## src/rtl/rcpu_mem_bridge.sv

```systemverilog
`default_nettype none
// ============================================================================
// Module   : rcpu_mem_bridge
// Purpose  : rcpu core <-> wait-stated external SRAM bridge with a posted-write
//            FIFO that drains ahead of every read. Optional one-entry read
//            buffer enabled by defining RCPU_MEMBRIDGE_RDBUF_EN.
// Revision : 1.0 - initial release
// ============================================================================
module rcpu_mem_bridge #(
    parameter int N        = 32,
    parameter int M        = 16,
    parameter int WAIT     = 2,
    parameter int WB_DEPTH = 4
) (
    input  logic         clk,
    input  logic         rst,
    input  logic [N-1:0] cpu_addr,
    input  logic [M-1:0] cpu_wdata,
    input  logic         cpu_re,
    input  logic         cpu_we,
    output logic [M-1:0] cpu_rdata,
    output logic         cpu_ready,
    output logic         wb_overflow,
    output logic [N-1:0] ext_addr,
    output logic [M-1:0] ext_wdata,
    input  logic [M-1:0] ext_rdata,
    output logic         ext_re,
    output logic         ext_we
);

    localparam int          PW      = (WB_DEPTH > 1) ? $clog2(WB_DEPTH) : 1;
    localparam logic [3:0]  WAIT_C  = 4'(WAIT);
    localparam logic [PW:0] DEPTH_C = (PW + 1)'(WB_DEPTH);

    typedef enum logic [1:0] {
        S_IDLE = 2'd0,
        S_WR   = 2'd1,
        S_RD   = 2'd2,
        S_RESP = 2'd3
    } state_t;

    state_t        state_q, state_d;
    logic [3:0]    cnt_q, cnt_d;
    logic [N-1:0]  fifo_addr_q [WB_DEPTH];
    logic [M-1:0]  fifo_data_q [WB_DEPTH];
    logic [PW-1:0] wr_ptr_q, rd_ptr_q;
    logic [PW:0]   count_q;
    logic [N-1:0]  rd_addr_q, rd_addr_d;
    logic [M-1:0]  rdata_q, rdata_d;
    logic          ovf_q;
    logic          last_cyc, pop, push;

    // A full FIFO still takes a write on the edge its head retires.
    assign last_cyc = (cnt_q == WAIT_C);
    assign pop      = (state_q == S_WR) && last_cyc;
    assign push     = cpu_we && ((count_q != DEPTH_C) || pop);

    assign cpu_rdata   = rdata_q;
    assign wb_overflow = ovf_q;

`ifdef RCPU_MEMBRIDGE_RDBUF_EN
    logic         rb_valid_q, rb_valid_d;
    logic [N-1:0] rb_addr_q, rb_addr_d;
    logic [M-1:0] rb_data_q, rb_data_d;

    // Invalidation is applied after the fill so a same-edge write wins.
    always_comb begin
        rb_valid_d = rb_valid_q;
        rb_addr_d  = rb_addr_q;
        rb_data_d  = rb_data_q;
        if ((state_q == S_RD) && last_cyc) begin
            rb_valid_d = 1'b1;
            rb_addr_d  = rd_addr_q;
            rb_data_d  = ext_rdata;
        end
        if (push && (cpu_addr == rb_addr_d)) begin
            rb_valid_d = 1'b0;
        end
    end

    always_ff @(posedge clk) begin
        if (!rst) begin
            rb_valid_q <= 1'b0;
            rb_addr_q  <= '0;
            rb_data_q  <= '0;
        end else begin
            rb_valid_q <= rb_valid_d;
            rb_addr_q  <= rb_addr_d;
            rb_data_q  <= rb_data_d;
        end
    end
`endif

    always_comb begin
        state_d   = state_q;
        cnt_d     = cnt_q;
        rd_addr_d = rd_addr_q;
        rdata_d   = rdata_q;
        ext_re    = 1'b0;
        ext_we    = 1'b0;
        ext_addr  = '0;
        ext_wdata = '0;
        cpu_ready = 1'b0;
        case (state_q)
            S_IDLE: begin
                cnt_d = '0;
                // A read never launches alongside a write so it sees that write.
                if (count_q != '0) begin
                    state_d = S_WR;
                end else if (cpu_re && !cpu_we) begin
                    rd_addr_d = cpu_addr;
`ifdef RCPU_MEMBRIDGE_RDBUF_EN
                    if (rb_valid_q && (rb_addr_q == cpu_addr)) begin
                        rdata_d = rb_data_q;
                        state_d = S_RESP;
                    end else begin
                        state_d = S_RD;
                    end
`else
                    state_d = S_RD;
`endif
                end
            end
            S_WR: begin
                ext_we    = 1'b1;
                ext_addr  = fifo_addr_q[rd_ptr_q];
                ext_wdata = fifo_data_q[rd_ptr_q];
                if (last_cyc) begin
                    cnt_d   = '0;
                    state_d = S_IDLE;
                end else begin
                    cnt_d = cnt_q + 4'd1;
                end
            end
            S_RD: begin
                ext_re   = 1'b1;
                ext_addr = rd_addr_q;
                if (last_cyc) begin
                    cnt_d   = '0;
                    rdata_d = ext_rdata;
                    state_d = S_RESP;
                end else begin
                    cnt_d = cnt_q + 4'd1;
                end
            end
            S_RESP: begin
                cpu_ready = 1'b1;
                state_d   = S_IDLE;
            end
            default: state_d = S_IDLE;
        endcase
    end

    always_ff @(posedge clk) begin
        if (push) begin
            fifo_addr_q[wr_ptr_q] <= cpu_addr;
            fifo_data_q[wr_ptr_q] <= cpu_wdata;
        end
    end

    always_ff @(posedge clk) begin
        if (!rst) begin
            state_q   <= S_IDLE;
            cnt_q     <= '0;
            wr_ptr_q  <= '0;
            rd_ptr_q  <= '0;
            count_q   <= '0;
            rd_addr_q <= '0;
            rdata_q   <= '0;
            ovf_q     <= 1'b0;
        end else begin
            state_q   <= state_d;
            cnt_q     <= cnt_d;
            rd_addr_q <= rd_addr_d;
            rdata_q   <= rdata_d;
            if (push) begin
                wr_ptr_q <= wr_ptr_q + PW'(1);
            end
            if (pop) begin
                rd_ptr_q <= rd_ptr_q + PW'(1);
            end
            case ({push, pop})
                2'b10:   count_q <= count_q + (PW + 1)'(1);
                2'b01:   count_q <= count_q - (PW + 1)'(1);
                default: count_q <= count_q;
            endcase
            if (cpu_we && !push) begin
                ovf_q <= 1'b1;
            end
        end
    end

endmodule
`default_nettype wire

```

## config.mk

```make
export PLATFORM = asap7
export DESIGN_NAME = rcpu_mem_bridge
export DESIGN_NICKNAME = d
export VERILOG_FILES = /design/src/rtl/rcpu_mem_bridge.sv
export SDC_FILE = /design/constraint.sdc
export NUM_CORES = 1
export LEC_CHECK = 0
export BUFFER_PORTS_ARGS = -buffer_cell BUFx2_ASAP7_75t_R
export CAP_MARGIN = 25
export CORE_ASPECT_RATIO = 1.2
export CORE_UTILIZATION = 54
export CORNER = TC
export DETAILED_ROUTE_END_ITERATION = 10
export PLACE_DENSITY = 0.84
export SETUP_SLACK_MARGIN = 2.0
export SLEW_MARGIN = 20
export SYNTH_ARGS = -nofsm -noshare
export SYNTH_HDL_FRONTEND = slang
export SYNTH_SLANG_ARGS = --single-unit
```

## constraint.sdc

```tcl
# times in ps, capacitances in fF
create_clock -name clk -period 263 [get_ports clk]
set_input_delay 52.6 -clock clk [delete_from_list [all_inputs] [get_ports clk]]
set_output_delay 52.6 -clock clk [all_outputs]
set_load 5 [all_outputs]
```

==> results.toml, run 1 <==
[routing]
num_vias = 13600
route.detailed.drc = 0
drt_wl_total_um = 4380
firstDrtPassIters = 6
post_detailed_route_wirelength_per_cell_um = 2.37
ant_nets = 0
drt_iter0_markers = 247
vias_per_cell = 7.33

[timing]
report.final.slew_viol_count = 0
min_period_ps = 405
final_critical_path_setup_slack_ps = -142
timing_hold_violations_final = 0
tightest_slew_ps = 86.5
max_freq_mhz = 2470
setup_viol_count_final = 305
fin_setup_tns_ps = -19816
skew_ps = 9.19
worst_slew_margin_rel_pct = 73.0
rsz0062_at_grt = "yes"
layout_worst_path_cycle_share_pct = 154

[global_route]
global_route_total_overflow = 0
grt_first_pass_wirelength_um = 6610
groute.usage.overall_pct = 13.2
number_of_global_route_vias_before_repair = 13000
grt_max_degree = 40
groute.layer.m4.usage_pct = 3.27
m3_usage_pct = 29.1
busiest_layer = "M3"
use_m2_pct = 28.4

[status]
outcome = "finished, violations left"
violations = "negative setup slack"

[logic_synthesis]
async_flop_share_pct = 0
avgSynthCellArea_um2 = 0.132
synth_sequential_area_ratio_pct = 44.3
number_of_library_cell_types_mapped_by_synthesis = 25
synth_area_leaders = "DFFHQNx1, NAND2x1, OA21x2"
post_synth_instance_area_um2 = 168
synth_nets = 1343
yosysWarningCount = 1
synth_largest_type_area_fraction_pct = 44.3
yosys_most_used_dff = "DFFHQNx1"
synth-seq-cells = 256
synthesis.instances = 1275
synth_area_leader_cell = "DFFHQNx1"

[die]
start_util_pct = 54.6
dieHeight_um = 21.3
full_die_area_um2 = 387
core_area_um2 = 308
row_count = 71
die-width_um = 18.1
io_pins = 136

[critical_path]
setup.worst_path.class = "flop to output pin"
critical_path.startpoint_type = "flop"
type_of_destination_of_the_critical_path = "output pin"
timing.critical_path.required_ps = 210
crit_path_max_fanout = 8
timing.critical_path.arrival_ps = 352

[hold_path]
holdCritPathClass = "input pin to flop"

[clock_network]
clock_insertion_delay_at_the_later_pin_of_the_skew_report_ps = 104
cts_inserted_buffers = 30
worst_path_clk_slew_ps = 16
cts_tree = "built"
clkSinkCount = 256
ctsRootBufferMaster = "BUFx4"
cts_max_level = 1
max-clock-path-buffers = 3

[cells_and_area]
utilization_pct = 73.5
synthToLayoutAreaGrowth_pct = 34.6
fin_nets = 1752
layoutNonFillerInstCount = 1848
drive_above_1_share_pct = 60.4
diodes = 0
nFillCells = 1237

[placement]
routabilityCongestion = 0.560
placedCellCount = 1533
port_buffers = 135
detailed_place_hpwl_um = 2200

[job]
count_of_maximum_capacitance_violations = 0

[pwr]
total_leakage_power_nw = 239
power_per_cell_area_mw_per_mm2 = 21300
vdd_ir_drop_max_uv = 9570
power.total_mw = 4.83
## final cells by class
type / count / area, µm² / area share [%]
Multi-Input combinational cell: 861 / 89.3 / 39.4
Sequential cell: 256 / 74.7 / 32.9
Timing Repair Buffer: 471 / 48.1 / 21.2
Clock buffer: 52 / 7.35 / 3.24
Tap cell: 142 / 4.14 / 1.83
Inverter: 64 / 2.99 / 1.32
Clock inverter: 2 / 0.146 / 0.0643
## sequential cells by signal, summed over array words and instances, names as in the netlist, named ones only
signal / count
rd_ptr_q: 2
wb_overflow: 1
cpu_rdata: 16
rd_addr_q: 32
cnt_q: 4
fifo_addr_q: 128
state_q: 2
wr_ptr_q: 2
fifo_data_q: 64
count_q: 3
## cells by family (layout without fill, tap and decap cells)
| kind of cell | count (synthesis) | count (layout) | share of synthesized area, % |
|---|---|---|---|
| xor gates and xnor gates | 7 | 7 | 0.666 |
| AOI/OAI and AO/OA | 482 | 488 | 28.9 |
| buffers and inverters | 166 | 589 | 7.12 |
| and+or+nand+nor | 364 | 366 | 18.9 |
| DFF | 256 | 256 | 44.3 |
## timing repair
action,4_1_cts,5_1_grt
resized for setup,312,44
hold buffers,161,0
endpoints found under the setup margin,294,318
endpoints found under the hold margin,241,0
pin swaps,40,22
setup buffers,37,20
cloned,53,3
## where the power goes
part | internal, mW | switching [mW] | total, mW
clock | 0.508 | 0.416 | 0.924
sequential | 1.72 | 0.286 | 2.00
combinational | 1.13 | 0.776 | 1.91
total | 3.36 | 1.48 | 4.83
## metrics by stage
step | setup slack [ps] | cell area, µm² | hold WS [ps]
2_1_floorplan | -17.1 | 172 | 63.3
3_3_place_gp | -29.4 | 184 | 64.7
3_5_place_dp | -30.9 | 184 | 64.7
4_1_cts | -134 | 224 | 4.71
5_1_grt | -153 | 227 | 3.45
6_report | -142 | 227 | 8.08
## per-layer routing
layer / up-vias / wire length (µm)
M1: 5108 / -
M2: 7334 / 1440
M3: 981 / 2320
M4: 131 / 501
M5: 0 / 121
M6: 0 / 0
M7: - / 0
## layout by cell type, fill, tap and decap left out, types with 10 or more instances in the layout
cell type | netlist | final
OA21x2 | 213 | 213
BUFx4f | 8 | 14
NAND2x2 | 0 | 111
BUFx6f | 11 | 84
AO21x1 | 152 | 148
DFFHQNx1 | 256 | 254
BUFx3 | 15 | 93
OA211x2 | 80 | 80
OR3x1 | 12 | 11
BUFx8 | 0 | 28
BUFx12f | 2 | 31
AND2x2 | 70 | 70
INVx1 | 63 | 58
OAI21x1 | 34 | 34
NAND2x1 | 264 | 154
AO21x2 | 0 | 10
BUFx2 | 66 | 265
## Yosys cell counts, drive strengths merged (3+ instances only)
cell	instances
OA21	213
INV	64
NAND2	264
BUF	102
OR3	12
AO21	152
DFFHQN	256
AND2	70
XNOR2	5
AND3	7
AND4	3
OAI21	34
NOR2	5
OA211	80
## worst paths after layout
check,from,end,slack [ps],cells past startpoint
setup reg to reg,state_q[1]$_SDFFE_PN0P_,rd_addr_q[21]$_SDFFE_PN0P_,-74,11
hold reg to reg,fifo_addr_q[0][13]$_DFFE_PP_,fifo_addr_q[0][13]$_DFFE_PP_,65,2
setup / recovery,flop,ext_addr[2],-142,8
hold / removal,cpu_we,wb_overflow$_SDFFE_PN0P_,8,4
## critical path, cell delays in order, from the launching register on
cell      delay, ps
DFFHQNx2         60
BUFx6f           28
BUFx4f           27
AND2x2           22
AO21x1           21
AO21x1           22
AO21x1           26
OAI21x1          11
BUFx3            27
Power figures use the tool's default switching activity.
==> inputs of run 2 (changes only) <==
Settings changed: BUFFER_PORTS_ARGS -buffer_cell BUFx2_ASAP7_75t_R to default, DONT_BUFFER_PORTS from default to 1, PLACE_DENSITY 0.84 to 0.77.
Clock period 263 ps to 460 ps, I/O delays scaled along.
==> results.toml, run 2 (same netlist as run 1, synthesis figures left out) <==
[status]
outcome = "finished clean"

[placement]
routabilityCongestion = 0.546
pre_cts_ws_ps = 88.2
post_dp_cell_area_um2 = 166
detailed_place_hpwl_um = 1880
port_buffers = 0

[critical_path]
timing.critical_path.arrival_ps = 352
crit_path_max_fanout = 43
cp_buf_inv_count = 2
timing.critical_path.required_ps = 368
crit_path_top_delay_cell = "DFFHQNx2"
type_of_destination_of_the_critical_path = "output pin"
cpLargestDelayFamily = "compound AO/OA/AOI/OAI gates"
setup.worst_path.class = "flop to output pin"
critical_path.startpoint_type = "flop"
crit_top_cell = "AO21x1"
cell_chain_critical_path = "INVx2, BUFx4, AO21x1, AO21x1, AO21x1, OAI21x1"
timing.reg2reg.setup_slack_ps = 74
critical_path_max_stage_delay_ps = 69

[cells_and_area]
fin_nets = 1400
layout_top_registers = "fifo_addr_q: 128 flops, fifo_data_q: 64 flops, rd_addr_q: 32 flops"
finalInstanceArea_um2 = 181
diodes = 0
most_used_cells_in_the_layout_excluding_fill_and_tap_cells = "NAND2x1, DFFHQNx1, OA21x2, AO21x1, BUFx2"
synthToLayoutAreaGrowth_pct = 7.61
largest_register_ffs = 128
largest_register_by_flop_count = "fifo_addr_q"
drive_above_1_share_pct = 41.5
utilization_pct = 58.8
most_common_library_cell_in_the_layout_ignoring_fill_and_taps = "NAND2x1"
nFillCells = 1547

[global_route]
groute.usage.overall_pct = 9.67
grt_first_pass_wirelength_um = 4980
global_route_total_overflow = 0
number_of_global_route_vias_before_repair = 10000
grt_max_degree = 54

[hold_path]
holdCritPathClass = "input pin to flop"

[job]
count_of_maximum_capacitance_violations = 0

[die]
start_util_pct = 54.6
die-width_um = 18.1
dieHeight_um = 21.3
full_die_area_um2 = 387
row_count = 71
io_pins = 136
core_area_um2 = 308

[timing]
setup_viol_count_final = 0
tightest_slew_ps = 184
final_critical_path_setup_slack_ps = 15.6
fin_setup_tns_ps = 0
layout_worst_path_cycle_share_pct = 96.6
report.final.slew_viol_count = 0
skew_ps = 6.69
timing_hold_violations_final = 0
max_freq_mhz = 2250
rsz0062_at_grt = "no"
worst_slew_margin_rel_pct = 42.6
min_period_ps = 444

[pwr]
power_per_cell_area_mw_per_mm2 = 13400
total_leakage_power_nw = 159
vdd_ir_drop_max_uv = 4900

[clock_network]
ctsRootBufferMaster = "BUFx4"
cts_tree = "built"
clkSinkCount = 256
cts_inserted_buffers = 29
worst_path_clk_slew_ps = 16
clock_insertion_delay_at_the_later_pin_of_the_skew_report_ps = 101
cts_max_level = 1
max-clock-path-buffers = 3

[routing]
dr_wl_m3_um = 1510
firstDrtPassIters = 4
drt_iter0_markers = 212
m2_length_um = 1240
num_vias = 11100
route.detailed.drc = 0
vias_per_cell = 7.44
post_detailed_route_wirelength_per_cell_um = 2.14
drt_wl_total_um = 3190
wl_m4_um = 346
ant_nets = 0
run 2: changes by cell type in the layout (fill, tap and decap cells not counted), sizes merged:
cell   previous run  this run
AO21            158       152
BUF             523       178
INV              66        64
NAND2           265       264
OR5               2         1
run 2: stage by stage:
step	cells	power (mW)	hold slack, ps
6_report	1493	2.43	12.0
3_3_place_gp	1341	1.90	64.8
3_5_place_dp	1341	1.90	64.6
2_1_floorplan	1275	1.86	63.3
4_1_cts	1440	2.42	1.06
5_1_grt	1493	2.51	2.06
run 2: timing repair:
item                       4_1_cts  5_1_grt
hold buffers                    49       48
setup endpoints to repair       42       47
hold endpoints to repair       204       48
setup buffers                    0        5
gates resized for setup          3        4
run 2: worst paths after layout:
| kind | start | end | cells past startpoint |
|---|---|---|---|
| setup / recovery | flop | ext_addr[17] | 6 |
| hold / removal | cpu_we | wb_overflow$_SDFFE_PN0P_ | 2 |
| setup reg to reg | state_q[0]$_SDFFE_PN0P_ | fifo_addr_q[0][22]$_DFFE_PP_ | 6 |
| hold reg to reg | fifo_addr_q[0][15]$_DFFE_PP_ | fifo_addr_q[0][15]$_DFFE_PP_ | 2 |
run 2: worst reg2reg max path, delay by kind of cell, from the launching register on:
kind	cells	stage delay, ps
flops	1	76
buf+inv	2	80
simple gates	2	144
compound gates	2	70
run 2: layout make-up:
cell class	count	area, µm²	share of cell area (%)
clock buffer	50	7.28	4.01
timing repair buffer	128	10.4	5.76
inverter	64	2.84	1.57
sequential	256	74.7	41.2
multi-input combinational	853	81.9	45.2
tap	142	4.14	2.28
run 2: where the power goes:
part           internal [mW]  switching [mW]  total [mW]
Sequential             0.982           0.131        1.11
Clock                  0.292           0.226       0.518
Combinational          0.444           0.355       0.799
Total                   1.72           0.711        2.43
run 2: routing by layer:
metal  GRT usage, %  up-vias  share of wire (%)
M1                -     4384                  -
M2             22.6     6008                 39
M3             19.1      623                 47
M4             3.25       95                 11
M5             2.38        0                3.0
M6                0        0                  0
M7                0        -                  0
==> inputs of run 3 (changes only) <==
--- a/constraint.sdc
+++ b/constraint.sdc
@@ -4,2 +4,2 @@
 set_output_delay 92 -clock clk [all_outputs]
-set_load 5 [all_outputs]
+set_load 2 [all_outputs]
==> results.toml, run 3 (same netlist as run 1, synthesis figures left out) <==
[status]
outcome = "finished clean"

[timing]
report.final.slew_viol_count = 0
fin_setup_tns_ps = 0
tightest_slew_ps = 161
timing_hold_violations_final = 0
skew_ps = 8.91
max_freq_mhz = 2260
min_period_ps = 443
setup_viol_count_final = 0
layout_worst_path_cycle_share_pct = 96.3
rsz0062_at_grt = "yes"
worst_slew_margin_rel_pct = 49.6

[cells_and_area]
diodes = 0
most_common_library_cell_in_the_layout_ignoring_fill_and_taps = "NAND2x1"
fin_nets = 1400
synthToLayoutAreaGrowth_pct = 7.99
nFillCells = 1560
drive_above_1_share_pct = 41.5
largest_register_ffs = 128
layout_top_registers = "fifo_addr_q: 128 flops, fifo_data_q: 64 flops, rd_addr_q: 32 flops"
largest_register_by_flop_count = "fifo_addr_q"
finalInstanceArea_um2 = 182
most_used_cells_in_the_layout_excluding_fill_and_tap_cells = "NAND2x1, DFFHQNx1, OA21x2, AO21x1, BUFx2"

[critical_path]
critical_path.startpoint_type = "flop"
timing.rr.start = "state_q[0]$_SDFFE_PN0P_"
timing.critical_path.arrival_ps = 351
timing.critical_path.required_ps = 368
timing.reg2reg.setup_slack_ps = 82
setup.worst_path.class = "flop to output pin"
crit_path_max_fanout = 44
type_of_destination_of_the_critical_path = "output pin"

[hold_path]
holdCritPathClass = "input pin to flop"
timing.hold.worst.start = "cpu_we"

[die]
io_pins = 136
row_count = 71
die-width_um = 18.1
core_area_um2 = 308
dieHeight_um = 21.3
start_util_pct = 54.6
full_die_area_um2 = 387

[clock_network]
cts_max_level = 1
ctsRootBufferMaster = "BUFx4"
cts_inserted_buffers = 29
cts_tree = "built"
clkSinkCount = 256
max-clock-path-buffers = 3
clock_insertion_delay_at_the_later_pin_of_the_skew_report_ps = 103
worst_path_clk_slew_ps = 16

[global_route]
global_route_total_overflow = 0
grt_max_degree = 53
groute.usage.overall_pct = 9.70
use_m2_pct = 22.6
busiest_layer = "M2"
groute.layer.m4.usage_pct = 3.22
number_of_global_route_vias_before_repair = 10100
grt_first_pass_wirelength_um = 5000
m3_usage_pct = 19.3

[pwr]
vdd_ir_drop_max_uv = 4750
power.total_mw = 2.39
power_per_cell_area_mw_per_mm2 = 13100
total_leakage_power_nw = 160

[routing]
post_detailed_route_wirelength_per_cell_um = 2.12
firstDrtPassIters = 3
vias_per_cell = 7.42
drt_iter0_markers = 166
route.detailed.drc = 0
drt_wl_total_um = 3170
ant_nets = 0
num_vias = 11100

[placement]
routabilityCongestion = 0.550
post_dp_cell_area_um2 = 167
detailed_place_hpwl_um = 1950
port_buffers = 0

[job]
count_of_maximum_capacitance_violations = 0
==> run 3: cell count changes in the layout (fill, tap and decap cells not counted), sizes merged <==
cell,delta
INV,+2
==> run 3: final timing paths <==
kind                                  endpoint  depth (start not counted)
setup / recovery                  ext_addr[20]                          6
hold / removal        wb_overflow$_SDFFE_PN0P_                          2
setup reg to reg   fifo_data_q[0][6]$_DFFE_PP_                          6
hold reg to reg   fifo_addr_q[2][13]$_DFFE_PP_                          2
==> run 3: final cells by class <==
| class | instances | area (µm²) | area share (%) |
|---|---|---|---|
| inverters | 64 | 2.84 | 1.56 |
| well taps | 142 | 4.14 | 2.28 |
| clock inverters | 2 | 0.146 | 0.0802 |
| multi-input cells | 853 | 81.9 | 45.0 |
| flip-flops and latches | 256 | 74.7 | 41.1 |
| clock buffers | 50 | 7.52 | 4.14 |
| repair buffers | 128 | 10.7 | 5.88 |
==> run 3: layer usage <==
layer	up-vias	wire length, µm
M1	4386	-
M2	6033	1240
M3	576	1500
M4	99	329
M5	0	96
M6	0	0
M7	-	0
==> run 3: power by group <==
part	switching, mW	leakage (nW)	internal (mW)	total (mW)
clock network	0.230	10.2	0.305	0.535
logic	0.302	91.8	0.439	0.741
registers	0.129	58.0	0.982	1.11
==> run 3: what timing repair did <==
item,in CTS,in global routing
hold buffers,61,36
cloned,0,0
setup buffers,1,1
endpoints found under the setup margin,36,29
resized for setup,2,2
hold endpoints to repair,213,36
==> run 3: per-stage QoR <==
| step | hold WS, ps | util [%] | worst slack, ps | cells |
|---|---|---|---|---|
| 3_3_place_gp | 64.8 | 54.1 | 96.9 | 1344 |
| 2_1_floorplan | 63.3 | - | 151 | 1275 |
| 5_1_grt | 0.112 | 59.0 | 1.24 | 1495 |
| 3_5_place_dp | 64.6 | 54.1 | 92.1 | 1344 |
| 6_report | 9.48 | 59.0 | 16.8 | 1495 |
| 4_1_cts | 0.000749 | 58.1 | 8.49 | 1458 |
==> run 3: critical path: stages, from the launching register on <==
cell,delay [ps]
DFFHQNx2,67
INVx2,13
BUFx3,52
AO21x1,38
AO21x1,20
AO21x1,19
OAI21x1,16
